[src/rtl/band_sched_pkg.sv]
`default_nettype none
// +----------------------------------------------------------------------------+
// | Package     : band_sched_pkg                                               |
// | Description : Shared types, widths and helpers for the band scheduler.     |
// | Revision    : 1.0 - initial release                                        |
// +----------------------------------------------------------------------------+
package band_sched_pkg;

  localparam int NUM_BANDS              = 7;
  localparam int MAG_W                  = 8;
  localparam int BAND_W                 = 3;
  localparam int SHIFT_W                = 3;
  localparam int DEFAULT_TIMEOUT_CYCLES = 1023;

  typedef enum logic [2:0] {
    ST_IDLE   = 3'd0,
    ST_ISSUE  = 3'd1,
    ST_WAIT   = 3'd2,
    ST_UPDATE = 3'd3,
    ST_DONE   = 3'd4
  } state_e;

  typedef struct packed {
    logic              found;
    logic [BAND_W-1:0] idx;
  } band_pick_t;

  // Lowest enabled band whose index is >= from; found=0 when none remains.
  function automatic band_pick_t next_band(input logic [NUM_BANDS-1:0] mask,
                                           input logic [BAND_W:0]      from);
    band_pick_t pick;
    pick = '0;
    for (int i = NUM_BANDS - 1; i >= 0; i--) begin
      if (mask[i] && ((BAND_W+1)'(i) >= from)) begin
        pick.found = 1'b1;
        pick.idx   = BAND_W'(i);
      end
    end
    return pick;
  endfunction

endpackage
`default_nettype wire

[src/rtl/band_scheduler_peak_decay.sv]
`default_nettype none
// +----------------------------------------------------------------------------+
// | Module      : peak_decay                                                   |
// | Description : Peak-hold level update: max(mag, old - (old >> shift)).      |
// | Revision    : 1.0 - initial release                                        |
// +----------------------------------------------------------------------------+
module peak_decay
  import band_sched_pkg::*;
(
  input  logic [MAG_W-1:0]   old_level,
  input  logic [MAG_W-1:0]   mag,
  input  logic [SHIFT_W-1:0] shift,
  output logic [MAG_W-1:0]   new_level
);

  logic [MAG_W-1:0] decayed;

  // old >> shift never exceeds old, so the subtraction cannot wrap.
  always_comb begin
    decayed   = old_level - (old_level >> shift);
    new_level = (mag > decayed) ? mag : decayed;
  end

endmodule
`default_nettype wire

[src/rtl/band_scheduler.sv]
`default_nettype none
// +----------------------------------------------------------------------------+
// | Module      : band_scheduler                                               |
// | Description : Sequences up to seven bands per audio frame through a shared |
// |               band-filter engine and keeps peak-hold display levels.       |
// | Revision    : 1.0 - initial release                                        |
// +----------------------------------------------------------------------------+
module band_scheduler
  import band_sched_pkg::*;
#(
  parameter int TIMEOUT_CYCLES = DEFAULT_TIMEOUT_CYCLES,
  parameter int SAMPLE_W       = 18
) (
  input  logic                clock,
  input  logic                reset_n,
  input  logic                ready,
  input  logic [SAMPLE_W-1:0] audio_in,
  input  logic [9:0]          controls,
  output logic                eng_start,
  output logic [BAND_W-1:0]   eng_band,
  output logic [SAMPLE_W-1:0] eng_sample,
  input  logic                eng_done,
  input  logic [MAG_W-1:0]    eng_mag,
  output logic [MAG_W-1:0]    freq1,
  output logic [MAG_W-1:0]    freq2,
  output logic [MAG_W-1:0]    freq3,
  output logic [MAG_W-1:0]    freq4,
  output logic [MAG_W-1:0]    freq5,
  output logic [MAG_W-1:0]    freq6,
  output logic [MAG_W-1:0]    freq7,
  output logic [SAMPLE_W-1:0] audio_out,
  output logic                audio_valid,
  output logic                busy,
  output logic [7:0]          overrun_cnt,
  output logic                timeout_err
);

  localparam int               CNT_W    = (TIMEOUT_CYCLES > 1) ? $clog2(TIMEOUT_CYCLES) : 1;
  localparam logic [CNT_W-1:0] CNT_LAST = CNT_W'(TIMEOUT_CYCLES - 1);

  state_e                state_q, state_d;
  logic [BAND_W-1:0]     band_q, band_d;
  logic [SAMPLE_W-1:0]   sample_q, sample_d;
  logic [NUM_BANDS-1:0]  mask_q, mask_d;
  logic [SHIFT_W-1:0]    shift_q, shift_d;
  logic [MAG_W-1:0]      mag_q, mag_d;
  logic [CNT_W-1:0]      tmo_cnt_q, tmo_cnt_d;
  logic [MAG_W-1:0]      freq_q [NUM_BANDS];
  logic [MAG_W-1:0]      freq_d [NUM_BANDS];
  logic [SAMPLE_W-1:0]   audio_out_q, audio_out_d;
  logic                  audio_valid_q, audio_valid_d;
  logic                  eng_start_q, eng_start_d;
  logic [7:0]            overrun_q, overrun_d;
  logic                  timeout_err_q, timeout_err_d;

  logic                  accept;
  band_pick_t            pick;
  logic [MAG_W-1:0]      cur_level;
  logic [MAG_W-1:0]      upd_level;

  // Current level of the band being processed, fed to the shared decay unit.
  always_comb begin
    cur_level = '0;
    for (int k = 0; k < NUM_BANDS; k++) begin
      if (band_q == BAND_W'(k)) cur_level = freq_q[k];
    end
  end

  peak_decay u_peak_decay (
    .old_level (cur_level),
    .mag       (mag_q),
    .shift     (shift_q),
    .new_level (upd_level)
  );

  // Next-state and datapath updates for the frame sequencer.
  always_comb begin
    state_d       = state_q;
    band_d        = band_q;
    sample_d      = sample_q;
    mask_d        = mask_q;
    shift_d       = shift_q;
    mag_d         = mag_q;
    tmo_cnt_d     = tmo_cnt_q;
    freq_d        = freq_q;
    audio_out_d   = audio_out_q;
    audio_valid_d = 1'b0;
    eng_start_d   = 1'b0;
    overrun_d     = overrun_q;
    timeout_err_d = timeout_err_q;
    accept        = 1'b0;
    pick          = '0;

    case (state_q)
      ST_IDLE: begin
        if (ready) accept = 1'b1;
      end
      ST_ISSUE: begin
        state_d = ST_WAIT;
      end
      ST_WAIT: begin
        if (eng_done) begin
          mag_d     = eng_mag;
          tmo_cnt_d = '0;
          state_d   = ST_UPDATE;
        end else if (tmo_cnt_q == CNT_LAST) begin
          mag_d         = '0;
          tmo_cnt_d     = '0;
          timeout_err_d = 1'b1;
          state_d       = ST_UPDATE;
        end else begin
          tmo_cnt_d = tmo_cnt_q + 1'b1;
        end
      end
      ST_UPDATE: begin
        for (int k = 0; k < NUM_BANDS; k++) begin
          if (band_q == BAND_W'(k)) freq_d[k] = upd_level;
        end
        pick = next_band(mask_q, {1'b0, band_q} + 1'b1);
        if (pick.found) begin
          band_d      = pick.idx;
          eng_start_d = 1'b1;
          state_d     = ST_ISSUE;
        end else begin
          state_d = ST_DONE;
        end
      end
      ST_DONE: begin
        // Clearing uses the finishing frame's mask, even if a new frame starts now.
        for (int k = 0; k < NUM_BANDS; k++) begin
          if (!mask_q[k]) freq_d[k] = '0;
        end
        audio_out_d   = sample_q;
        audio_valid_d = 1'b1;
        state_d       = ST_IDLE;
        if (ready) accept = 1'b1;
      end
      default: begin
        state_d = ST_IDLE;
      end
    endcase

    // Strobes arriving while a frame is in flight are dropped and counted.
    if (ready && ((state_q == ST_ISSUE) || (state_q == ST_WAIT) || (state_q == ST_UPDATE))) begin
      if (overrun_q != 8'hFF) overrun_d = overrun_q + 8'd1;
    end

    if (accept) begin
      sample_d = audio_in;
      mask_d   = controls[6:0];
      shift_d  = controls[9:7];
      pick     = next_band(controls[6:0], '0);
      if (pick.found) begin
        band_d      = pick.idx;
        eng_start_d = 1'b1;
        state_d     = ST_ISSUE;
      end else begin
        state_d = ST_DONE;
      end
    end
  end

  // State and datapath registers with asynchronous clear.
  always_ff @(posedge clock or negedge reset_n) begin
    if (!reset_n) begin
      state_q       <= ST_IDLE;
      band_q        <= '0;
      sample_q      <= '0;
      mask_q        <= '0;
      shift_q       <= '0;
      mag_q         <= '0;
      tmo_cnt_q     <= '0;
      for (int k = 0; k < NUM_BANDS; k++) freq_q[k] <= '0;
      audio_out_q   <= '0;
      audio_valid_q <= 1'b0;
      eng_start_q   <= 1'b0;
      overrun_q     <= '0;
      timeout_err_q <= 1'b0;
    end else begin
      state_q       <= state_d;
      band_q        <= band_d;
      sample_q      <= sample_d;
      mask_q        <= mask_d;
      shift_q       <= shift_d;
      mag_q         <= mag_d;
      tmo_cnt_q     <= tmo_cnt_d;
      for (int k = 0; k < NUM_BANDS; k++) freq_q[k] <= freq_d[k];
      audio_out_q   <= audio_out_d;
      audio_valid_q <= audio_valid_d;
      eng_start_q   <= eng_start_d;
      overrun_q     <= overrun_d;
      timeout_err_q <= timeout_err_d;
    end
  end

  assign eng_start   = eng_start_q;
  assign eng_band    = band_q;
  assign eng_sample  = sample_q;
  assign freq1       = freq_q[0];
  assign freq2       = freq_q[1];
  assign freq3       = freq_q[2];
  assign freq4       = freq_q[3];
  assign freq5       = freq_q[4];
  assign freq6       = freq_q[5];
  assign freq7       = freq_q[6];
  assign audio_out   = audio_out_q;
  assign audio_valid = audio_valid_q;
  assign busy        = (state_q != ST_IDLE);
  assign overrun_cnt = overrun_q;
  assign timeout_err = timeout_err_q;

endmodule
`default_nettype wire

[config.mk]
export PLATFORM = ihp-sg13g2
export DESIGN_NAME = band_scheduler
export DESIGN_NICKNAME = d
export VERILOG_FILES = /design/src/rtl/band_sched_pkg.sv /design/src/rtl/band_scheduler_peak_decay.sv /design/src/rtl/band_scheduler.sv
export SDC_FILE = /design/constraint.sdc
export NUM_CORES = 1
export LEC_CHECK = 0
export BUFFER_PORTS_ARGS = -buffer_cell sg13g2_buf_1
export CELL_PAD_IN_SITES_DETAIL_PLACEMENT = 0
export CELL_PAD_IN_SITES_GLOBAL_PLACEMENT = 1
export CORE_MARGIN = 20
export CORE_UTILIZATION = 25
export CTS_CLUSTER_DIAMETER = 80
export DETAILED_ROUTE_END_ITERATION = 7
export GPL_ROUTABILITY_DRIVEN = 0
export PLACE_DENSITY = 0.52
export SLEW_MARGIN = 30
export SYNTH_ARGS = -nofsm -noshare
export SYNTH_HDL_FRONTEND = slang
export SYNTH_SLANG_ARGS = --single-unit
export TNS_END_PERCENT = 50
[constraint.sdc]
create_clock -name clock -period 2.3 [get_ports clock]
set_input_delay 0.46 -clock clock [delete_from_list [all_inputs] [get_ports clock]]
set_output_delay 0.46 -clock clock [all_outputs]
set_load 0.01 [all_outputs]
==> results of run 1 <==
stage by stage:
stage / hold slack (ns) / util / area [sq um] / TNS [ns] / instances
after CTS: 0.216 / 0.331 / 19700 / -23.68 / 1396
after global routing: 0.197 / 0.336 / 20000 / -36.72 / 1401
final: 0.265 / 0.336 / 20000 / -26.41 / 1401
after floorplan: 0.263 / - / 15200 / -10.02 / 948
after detailed placement: 0.281 / 0.299 / 17800 / -29.35 / 1319
after global placement: 0.280 / 0.299 / 17800 / -30.25 / 1319
worst max path at each step:
stage / from / to / slack [ns] / cells past startpoint
floorplan: eng_band[0]$_DFF_PN0_ / freq2[3]$_DFFE_PN0P_ / -0.22 / 22
global placement: eng_band[0]$_DFF_PN0_ / freq4[4]$_DFFE_PN0P_ / -0.64 / 20
detailed placement: eng_band[2]$_DFF_PN0_ / freq4[4]$_DFFE_PN0P_ / -0.60 / 20
CTS: eng_band[2]$_DFF_PN0_ / freq7[1]$_DFFE_PN0P_ / -0.49 / 18
global route: eng_band[2]$_DFF_PN0_ / freq4[2]$_DFFE_PN0P_ / -0.75 / 18
finish: eng_band[2]$_DFF_PN0_ / freq4[2]$_DFFE_PN0P_ / -0.54 / 19
registers in the layout, indices dropped and copies added (netlist names):
signal / flops
audio_out: 18
eng_sample: 18
tmo_cnt_q: 10
freq1: 8
freq2: 8
freq3: 8
freq4: 8
freq5: 8
freq6: 8
freq7: 8
mag_q: 8
overrun_cnt: 8
mask_q: 7
eng_band: 3
shift_q: 3
state_q: 3
audio_valid: 1
eng_start: 1
timeout_err: 1
synth_stat cells, drive strengths merged:
cell,n
dfrbpq,137
nand2,111
o21ai,99
nor2,94
buf,74
nand3,71
mux2,63
a21oi,40
inv,36
or4,29
and2,27
nor2b,25
nand4,23
a22oi,21
a221oi,18
nand2b,16
xnor2,13
nor3,12
or2,10
a21o,6
nand3b,4
nor4,4
xor2,4
and3,3
and4,3
mux4,3
or3,2
per-layer routing:
metal,wire [um],part of all wire,vias up
Metal1,-,-,4345
Metal2,24000,0.52,3903
Metal3,21200,0.46,136
Metal4,929,0.020,0
Metal5,0,0,-
cell families (layout without fill, tap and decap cells):
group | after synthesis | count (layout) | share of synthesized area
AND/OR/NAND/NOR | 434 | 434 | 0.254
AO/OA/AOI/OAI | 184 | 184 | 0.121
flip-flops | 137 | 137 | 0.442
buffers and inverters | 110 | 563 | 0.0837
multiplexers | 66 | 66 | 0.0829
XOR/XNOR | 17 | 17 | 0.0163
final cells by class:
class / count / share of cell area
Clock buffer: 51 / 0.0761
Sequential cell: 137 / 0.337
Multi-Input combinational cell: 701 / 0.364
Timing Repair Buffer: 467 / 0.211
Clock inverter: 9 / 0.00245
Inverter: 36 / 0.0103
worst min-delay path, delay by kind of cell:
kind,cells,cell delay (ns)
buf+inv,2,0.08
compound gates,1,0.06
what timing repair did:
action / CTS / global route
hold buffers: 0 / 0
pin swaps: 55 / 42
setup buffers: 18 / 7
endpoints found under the setup margin: 56 / 56
gates resized for setup: 40 / 27
==> flow_metrics.tcl, run 1 <==
set metrics [dict create \
    run_status "complete, but fails checks" \
    violations "fanout limit, setup timing" \
    drive_gt1_frac 0.120 \
    core.rowCount 64 \
    num_clock_sinks 137 \
    clock-skew-final_ns 0.0180 \
    ff2ff_setup_slack_ns -0.54 \
    reg2reg_from "eng_band[2]$_DFF_PN0_" \
    drv_fanout 1 \
    fin_nets 1432 \
    gate_count_post_synth 948 \
    top_usage_layer "Metal2" \
    cts-buffers-inserted 49 \
    numPortBuffers 146 \
    start_kind "flop" \
    wl_per_cell_um 32.9 \
    cts_max_level 5 \
    total_congestion_overflow 0 \
    final_layout_fill_cell_count 3979 \
    drt_iter0_markers 438 \
    insertion_delay_ns 0.38 \
    dr_total_vias 8384 \
    layout_min_cycle_time_ns 2.84 \
    tritoncts "done" \
    cts-root-to-sink-buffers 3 \
    netlist.top_cell.by_area "sg13g2_dfrbpq_1" \
    timing.reg2reg.worst_path_depth 19 \
    maximum_number_of_pins_on_one_net_before_global_route_repair 17 \
    layout.cells.most_common "sg13g2_buf_1" \
    post-place-ws_ns -0.599 \
    layout_common_cells "sg13g2_buf_1, sg13g2_dfrbpq_1, sg13g2_nand2_1" \
    synthesis.nets 988 \
    regToRegEndpoint "freq4[2]$_DFFE_PN0P_" \
    worst-path-buf-inv 5 \
    use_metal3 0.124 \
    multi_input_area_sq_mm 0.00726 \
    synth.area.top_cells "sg13g2_dfrbpq_1, sg13g2_mux2_1, sg13g2_o21ai_1" \
    finalWorstSetupSlack_ns -0.544 \
    clk_pin_slew_ns 0.02 \
    worstHoldStart "eng_mag[4]" \
    worstPathCellList "buf_8 > mux2_1 > a22oi_1 > nand3_1 > a221oi_1 > nand2b_1 > nand3_1 > a221oi_1 > a221oi_1 > xnor2_1 > buf_2 > nor2_2 > nor4_2 > a21oi_2 > buf_8 > buf_16 > buf_2 > or4_1 > nand3_1" \
    fmax_mhz 352 \
    hold_end "mag_q[4]$_DFFE_PN0P_" \
    grt_antenna_before_repair 0 \
    final-seq-area_sq_mm 0.00672 \
    io-pin-count 147 \
    synth.yosys.seq_area_share 0.442 \
    grt_first_pass_wirelength_um 67600 \
    syn_area_sq_mm 0.0152 \
    routed_via_density 5.98 \
    coreArea_sq_mm 0.0595 \
    avgSynthCellArea_sq_um 16.0 \
    holdCritPathClass "input port to flop" \
    first_global_vias 8871 \
    setup_viol 56 \
    place_hpwl_um 37100 \
    drcViolationCount 0 \
    max-cap-violations 0 \
    timing.final.crit_share 1.24 \
    tapcell_cnt 0 \
    floorplan.die.height_um 286 \
    worst_slew_margin_rel 0.738 \
    worstMarginPinSlew_ns 0.657 \
    synth_seq_cells 137 \
    synthDistinctLibCells 37 \
    crit_required_ns 2.54 \
    total_routing_usage_reported_by_global_routing 0.0738 \
    area_delta_synth_final_pct 31.5 \
    groute.layer.metal4.usage 0.00169 \
    maxSlewViolCount 0 \
    cp_top_family "simple AND/OR/NAND/NOR gates" \
    rsz0062_at_grt "true" \
    ant_nets 0 \
    cts-root-buf "sg13g2_buf_8" \
    post-synth-top-area-fraction 0.442 \
    timing_hold_violations_final 0 \
    wl_um 46100 \
    antenna-diode-count 0 \
    path_class "flop to flop" \
    drt-pass1-iter-count 5 \
    cpMaxStageDelayCell "sg13g2_a221oi_1" \
    timing.critical_path.to_type "flop" \
    crit_arrival_ns 3.08 \
    yosys_synthesis_warning_count 1 \
    cpPeakStageDelay_ns 0.26 \
    gr-usage-metal2 0.175 \
    path_max_fanout 8 \
    min_delay_path_depth 3 \
    die_area_sq_mm 0.0820 \
    floorplan.die.width_um 286 \
    floorplan.initialDensity 0.255 \
]
Power of run 1 is not shown: default switching activity piles up to over one toggle a cycle in this logic, so the estimate is an artifact.
==> inputs of run 2 (changes only) <==
--- a/config.mk
+++ b/config.mk
@@ -14,6 +14,7 @@
 export DETAILED_ROUTE_END_ITERATION = 7
 export GPL_ROUTABILITY_DRIVEN = 0
 export PLACE_DENSITY = 0.52
+export SETUP_SLACK_MARGIN = 0.1
 export SLEW_MARGIN = 30
 export SYNTH_ARGS = -nofsm -noshare
 export SYNTH_HDL_FRONTEND = slang
==> flow_metrics.tcl, run 2 (same netlist as run 1, synthesis figures left out) <==
set metrics [dict create \
    grt_antenna_before_repair 0 \
    final-seq-area_sq_mm 0.00672 \
    violations "fanout limit, setup timing" \
    io-pin-count 147 \
    place_hpwl_um 37100 \
    floorplan.die.width_um 286 \
    run_status "complete, but fails checks" \
    detailroute.wirelength.metal3_um 21200 \
    timing.critical_path.to "freq4[2]$_DFFE_PN0P_" \
    timing_hold_violations_final 0 \
    timing.final.crit_share 1.24 \
    layout.cells.most_common "sg13g2_buf_1" \
    dr_total_vias 8404 \
    timing.critical_path.to_type "flop" \
    worst_slew_margin_rel 0.724 \
    drive_gt1_frac 0.117 \
    holdBufCountCts 0 \
    finalInstanceArea_sq_mm 0.0198 \
    clock-skew-final_ns 0.0184 \
    ant_nets 0 \
    total_routing_usage_reported_by_global_routing 0.0738 \
    max-cap-violations 0 \
    floorplan.initialDensity 0.255 \
    area_delta_synth_final_pct 30.7 \
    cts-buffers-inserted 49 \
    final_layout_fill_cell_count 3994 \
    routed_metal4_length_um 941 \
    drcViolationCount 0 \
    start_kind "flop" \
    rsz0062_at_grt "true" \
    floorplan.die.height_um 286 \
    drv_fanout 1 \
    grt_first_pass_wirelength_um 67700 \
    crit_arrival_ns 3.10 \
    first_global_vias 8874 \
    regToRegEndpoint "freq4[2]$_DFFE_PN0P_" \
    setup_viol 56 \
    holdCritPathClass "input port to flop" \
    insertion_delay_ns 0.38 \
    worstMarginPinSlew_ns 0.693 \
    antenna-diode-count 0 \
    tritoncts "done" \
    cts-root-buf "sg13g2_buf_8" \
    timing.critical_path.from "eng_band[0]$_DFF_PN0_" \
    finish.cell_count_without_fillers 1399 \
    fmax_mhz 350 \
    core.rowCount 64 \
    maximum_number_of_pins_on_one_net_before_global_route_repair 17 \
    crit_required_ns 2.54 \
    post-place-cells 1319 \
    path_class "flop to flop" \
    drt-pass1-iter-count 5 \
    post-place-ws_ns -0.599 \
    detailed_place.area_sq_mm 0.0178 \
    wl_um 46100 \
    drt_iter0_markers 396 \
    routedLengthmetal2_um 23900 \
    fin_nets 1430 \
    hold_ws_ns 0.264 \
    finalWorstSetupSlack_ns -0.557 \
    reg2reg_from "eng_band[0]$_DFF_PN0_" \
    routed_via_density 6.01 \
    num_clock_sinks 137 \
    cts-root-to-sink-buffers 3 \
    ff2ff_setup_slack_ns -0.56 \
    cts_max_level 5 \
    clk_pin_slew_ns 0.02 \
    maxSlewViolCount 0 \
    wl_per_cell_um 32.9 \
    numPortBuffers 146 \
    coreArea_sq_mm 0.0595 \
    die_area_sq_mm 0.0820 \
    total_congestion_overflow 0 \
    worstHoldStart "eng_mag[4]" \
    layout_min_cycle_time_ns 2.86 \
    path_max_fanout 8 \
    tapcell_cnt 0 \
    layout_common_cells "sg13g2_buf_1, sg13g2_dfrbpq_1, sg13g2_nand2_1" \
    timing.reg2reg.worst_path_depth 23 \
    multi_input_area_sq_mm 0.00723 \
]
run 2: changes by cell type in the layout (fill, tap and decap cells not counted), sizes merged:
cell	delta
buf	-2
run 2: cell type report:
cell class / instances / share of cell area
Clock buffer: 51 / 0.0766
Timing Repair Buffer: 465 / 0.207
Inverter: 36 / 0.0103
Multi-Input combinational cell: 701 / 0.365
Clock inverter: 9 / 0.00247
Sequential cell: 137 / 0.339
run 2: per-stage QoR:
step	TNS, ns	util
after floorplan	-10.02	-
after global placement	-30.25	0.299
after detailed placement	-29.35	0.299
after CTS	-23.20	0.332
after global routing	-37.13	0.333
final	-27.21	0.333
run 2: worst min-delay path by stage:
stage                                  to  slack [ns]  depth (start not counted)
2_1_floorplan    tmo_cnt_q[7]$_DFFE_PN0P_        0.26                          2
3_3_place_gp      timeout_err$_DFFE_PN0P_        0.28                          1
3_5_place_dp      timeout_err$_DFFE_PN0P_        0.28                          1
4_1_cts        eng_sample[16]$_DFFE_PN0P_        0.22                          2
5_1_grt         eng_sample[1]$_DFFE_PN0P_        0.20                          2
6_report             mag_q[4]$_DFFE_PN0P_        0.26                          3
run 2: timing repair:
| item | CTS | global route |
|---|---|---|
| setup endpoints to repair | 56 | 56 |
| setup buffers | 18 | 2 |
| resized for setup | 42 | 12 |
| pin swaps | 44 | 33 |
run 2: worst max-delay path: stages, from the launching register on:
cell	delay, ns
sg13g2_dfrbpq_2	0.22
sg13g2_buf_2	0.10
sg13g2_buf_8	0.08
sg13g2_nor2b_2	0.05
sg13g2_a221oi_1	0.08
sg13g2_buf_2	0.11
sg13g2_or3_1	0.17
sg13g2_o21ai_1	0.13
sg13g2_a221oi_1	0.10
sg13g2_buf_2	0.11
sg13g2_a21oi_1	0.13
sg13g2_buf_1	0.10
sg13g2_nand2_1	0.06
sg13g2_a221oi_1	0.22
sg13g2_xnor2_1	0.14
sg13g2_buf_2	0.12
sg13g2_nor2_2	0.04
sg13g2_nor4_2	0.19
sg13g2_a21oi_2	0.07
sg13g2_buf_8	0.10
sg13g2_buf_16	0.08
sg13g2_buf_2	0.07
sg13g2_or4_1	0.20
sg13g2_nand3_1	0.05
run 2: metal layers:
layer   GRT usage  part of all wire  vias up
Metal1          -                 -     4337
Metal2      0.175              0.52     3917
Metal3      0.124              0.46      148
Metal4    0.00174             0.020        2
Metal5          0          0.000043        -
Power of run 2 is left out for the same reason.
==> inputs of run 3 (changes only) <==
--- a/config.mk
+++ b/config.mk
@@ -6,6 +6,7 @@
 export NUM_CORES = 1
 export LEC_CHECK = 0
 export BUFFER_PORTS_ARGS = -buffer_cell sg13g2_buf_1
+export CAP_MARGIN = 10
 export CELL_PAD_IN_SITES_DETAIL_PLACEMENT = 0
 export CELL_PAD_IN_SITES_GLOBAL_PLACEMENT = 1
 export CORE_MARGIN = 20
@@ -13,7 +14,7 @@
 export CTS_CLUSTER_DIAMETER = 80
 export DETAILED_ROUTE_END_ITERATION = 7
 export GPL_ROUTABILITY_DRIVEN = 0
-export PLACE_DENSITY = 0.52
+export PLACE_DENSITY = 0.51
 export SETUP_SLACK_MARGIN = 0.1
 export SLEW_MARGIN = 30
 export SYNTH_ARGS = -nofsm -noshare
==> constraint.sdc (replaced) <==
create_clock -name clock -period 3.3 [get_ports clock]
set_input_delay 0.66 -clock clock [delete_from_list [all_inputs] [get_ports clock]]
set_output_delay 0.66 -clock clock [all_outputs]
set_load 0.01 [all_outputs]
==> flow_metrics.tcl, run 3 (same netlist as run 1, synthesis figures left out) <==
set metrics [dict create \
    place_hpwl_um 35200 \
    floorplan.die.height_um 286 \
    cpPeakStageDelay_ns 0.26 \
    holdCritPathClass "flop to flop" \
    area_delta_synth_final_pct 19.5 \
    worstMarginPinSlew_ns 0.762 \
    cpMaxStageDelayCell "sg13g2_mux4_1" \
    timing.final.crit_share 0.925 \
    grt_first_pass_wirelength_um 64000 \
    rsz0062_at_grt "false" \
    grt_antenna_before_repair 0 \
    worst_path_most_repeated_cell "sg13g2_buf_1" \
    holdBufCountCts 0 \
    reg2reg_from "eng_band[0]$_DFF_PN0_" \
    drv_fanout 1 \
    maximum_number_of_pins_on_one_net_before_global_route_repair 17 \
    numPortBuffers 146 \
    finish.cell_count_without_fillers 1239 \
    timing_hold_violations_final 0 \
    core.rowCount 64 \
    max-cap-violations 0 \
    timing.critical_path.to_type "flop" \
    layout_common_cells "sg13g2_buf_1, sg13g2_dfrbpq_1, sg13g2_nand2_1" \
    tapcell_cnt 0 \
    path_max_fanout 8 \
    cts-root-to-sink-buffers 3 \
    first_global_vias 8153 \
    timing.reg2reg.worst_path_depth 22 \
    antenna-diode-count 0 \
    cts-root-buf "sg13g2_buf_8" \
    drive_gt1_frac 0.0880 \
    post-place-cells 1138 \
    maxSlewViolCount 0 \
    num_clock_sinks 137 \
    wl_um 44700 \
    run_status "complete, but fails checks" \
    final_layout_fill_cell_count 4079 \
    layout_min_cycle_time_ns 3.05 \
    cp_top_family "buffers and inverters" \
    hold_end "timeout_err$_DFFE_PN0P_" \
    worstHoldStart "timeout_err$_DFFE_PN0P_" \
    floorplan.die.width_um 286 \
    insertion_delay_ns 0.37 \
    min_delay_path_depth 1 \
    violations "fanout limit" \
    worst-path-buf-inv 11 \
    ant_nets 0 \
    clk_pin_slew_ns 0.03 \
    multi_input_area_sq_mm 0.00723 \
    drt_iter0_markers 495 \
    crit_arrival_ns 3.30 \
    fin_nets 1272 \
    crit_required_ns 3.54 \
    cts-buffers-inserted 49 \
    start_kind "flop" \
    final-seq-area_sq_mm 0.00672 \
    drcViolationCount 0 \
    fmax_mhz 327 \
    total_routing_usage_reported_by_global_routing 0.0705 \
    setup_viol 0 \
    regToRegEndpoint "freq3[4]$_DFFE_PN0P_" \
    path_class "flop to flop" \
    dr_total_vias 7888 \
    worstPathCellList "buf_8 > buf_1 > mux2_1 > mux4_1 > o21ai_1 > or2_1 > a21o_1 > nand3_1 > a221oi_1 > buf_1 > nor2_1 > xor2_1 > buf_1 > buf_1 > buf_1 > buf_1 > buf_1 > buf_1 > buf_1 > buf_1 > nand4_1 > nand3_1" \
    layout.cells.most_common "sg13g2_buf_1" \
    die_area_sq_mm 0.0820 \
    tritoncts "done" \
    clock-skew-final_ns 0.00790 \
    worst_slew_margin_rel 0.696 \
    finalInstanceArea_sq_mm 0.0181 \
    floorplan.initialDensity 0.255 \
    wl_per_cell_um 36.0 \
    cts_max_level 5 \
    routed_via_density 6.37 \
    coreArea_sq_mm 0.0595 \
    drt-pass1-iter-count 5 \
    ff2ff_setup_slack_ns 0.25 \
    detailed_place.area_sq_mm 0.0161 \
    total_congestion_overflow 0 \
    io-pin-count 147 \
]
run 3: routing by layer:
| metal | global-route usage | routed length, um | up-vias |
|---|---|---|---|
| Metal1 | - | - | 4017 |
| Metal2 | 0.174 | 23800 | 3738 |
| Metal3 | 0.114 | 19900 | 133 |
| Metal4 | 0 | 947 | 0 |
| Metal5 | 0 | 0 | - |
run 3: worst max path at each step:
stage | start | to | slack, ns | depth (start not counted)
floorplan | eng_band[0]$_DFF_PN0_ | freq2[3]$_DFFE_PN0P_ | 0.70 | 22
global placement | eng_band[2]$_DFF_PN0_ | freq4[3]$_DFFE_PN0P_ | -0.14 | 15
detailed placement | eng_band[2]$_DFF_PN0_ | freq4[0]$_DFFE_PN0P_ | -0.17 | 16
CTS | eng_band[2]$_DFF_PN0_ | freq4[0]$_DFFE_PN0P_ | 0.11 | 18
global route | eng_band[2]$_DFF_PN0_ | freq5[4]$_DFFE_PN0P_ | 0.04 | 22
finish | eng_band[0]$_DFF_PN0_ | freq3[4]$_DFFE_PN0P_ | 0.25 | 22
run 3: layout make-up:
type / count / share of cell area
multi-input combinational: 701 / 0.399
sequential: 137 / 0.370
timing repair buffer: 307 / 0.134
clock buffer: 49 / 0.0829
inverter: 36 / 0.0113
clock inverter: 9 / 0.00270
run 3: metrics by stage:
step	utilization	TNS [ns]	worst slack, ns	hold WS, ns
finish	0.305	0	0.246	0.286
global route	0.305	0	0.0386	0.303
CTS	0.299	0	0.105	0.287
detailed placement	0.271	-4.15	-0.167	0.279
global placement	0.271	-4.30	-0.140	0.273
floorplan	-	0	0.698	0.263
run 3: worst register-to-register path, stage by stage (launching register included):
cell and delay (ns):
sg13g2_dfrbpq_2 0.20, sg13g2_buf_8 0.10, sg13g2_buf_1 0.11, sg13g2_mux2_1 0.18
sg13g2_mux4_1 0.26, sg13g2_o21ai_1 0.15, sg13g2_or2_1 0.11, sg13g2_a21o_1 0.10
sg13g2_nand3_1 0.20, sg13g2_a221oi_1 0.22, sg13g2_buf_1 0.11, sg13g2_nor2_1 0.05
sg13g2_xor2_1 0.18, sg13g2_buf_1 0.12, sg13g2_buf_1 0.07, sg13g2_buf_1 0.07
sg13g2_buf_1 0.07, sg13g2_buf_1 0.07, sg13g2_buf_1 0.07, sg13g2_buf_1 0.07
sg13g2_buf_1 0.18, sg13g2_nand4_1 0.17, sg13g2_nand3_1 0.07
run 3: timing repair:
item                       CTS  global route
setup endpoints to repair   49            49
setup buffers                9            34
gates resized for setup      1            36
pin swaps                    9            24
Power of run 3 is left out for the same reason.
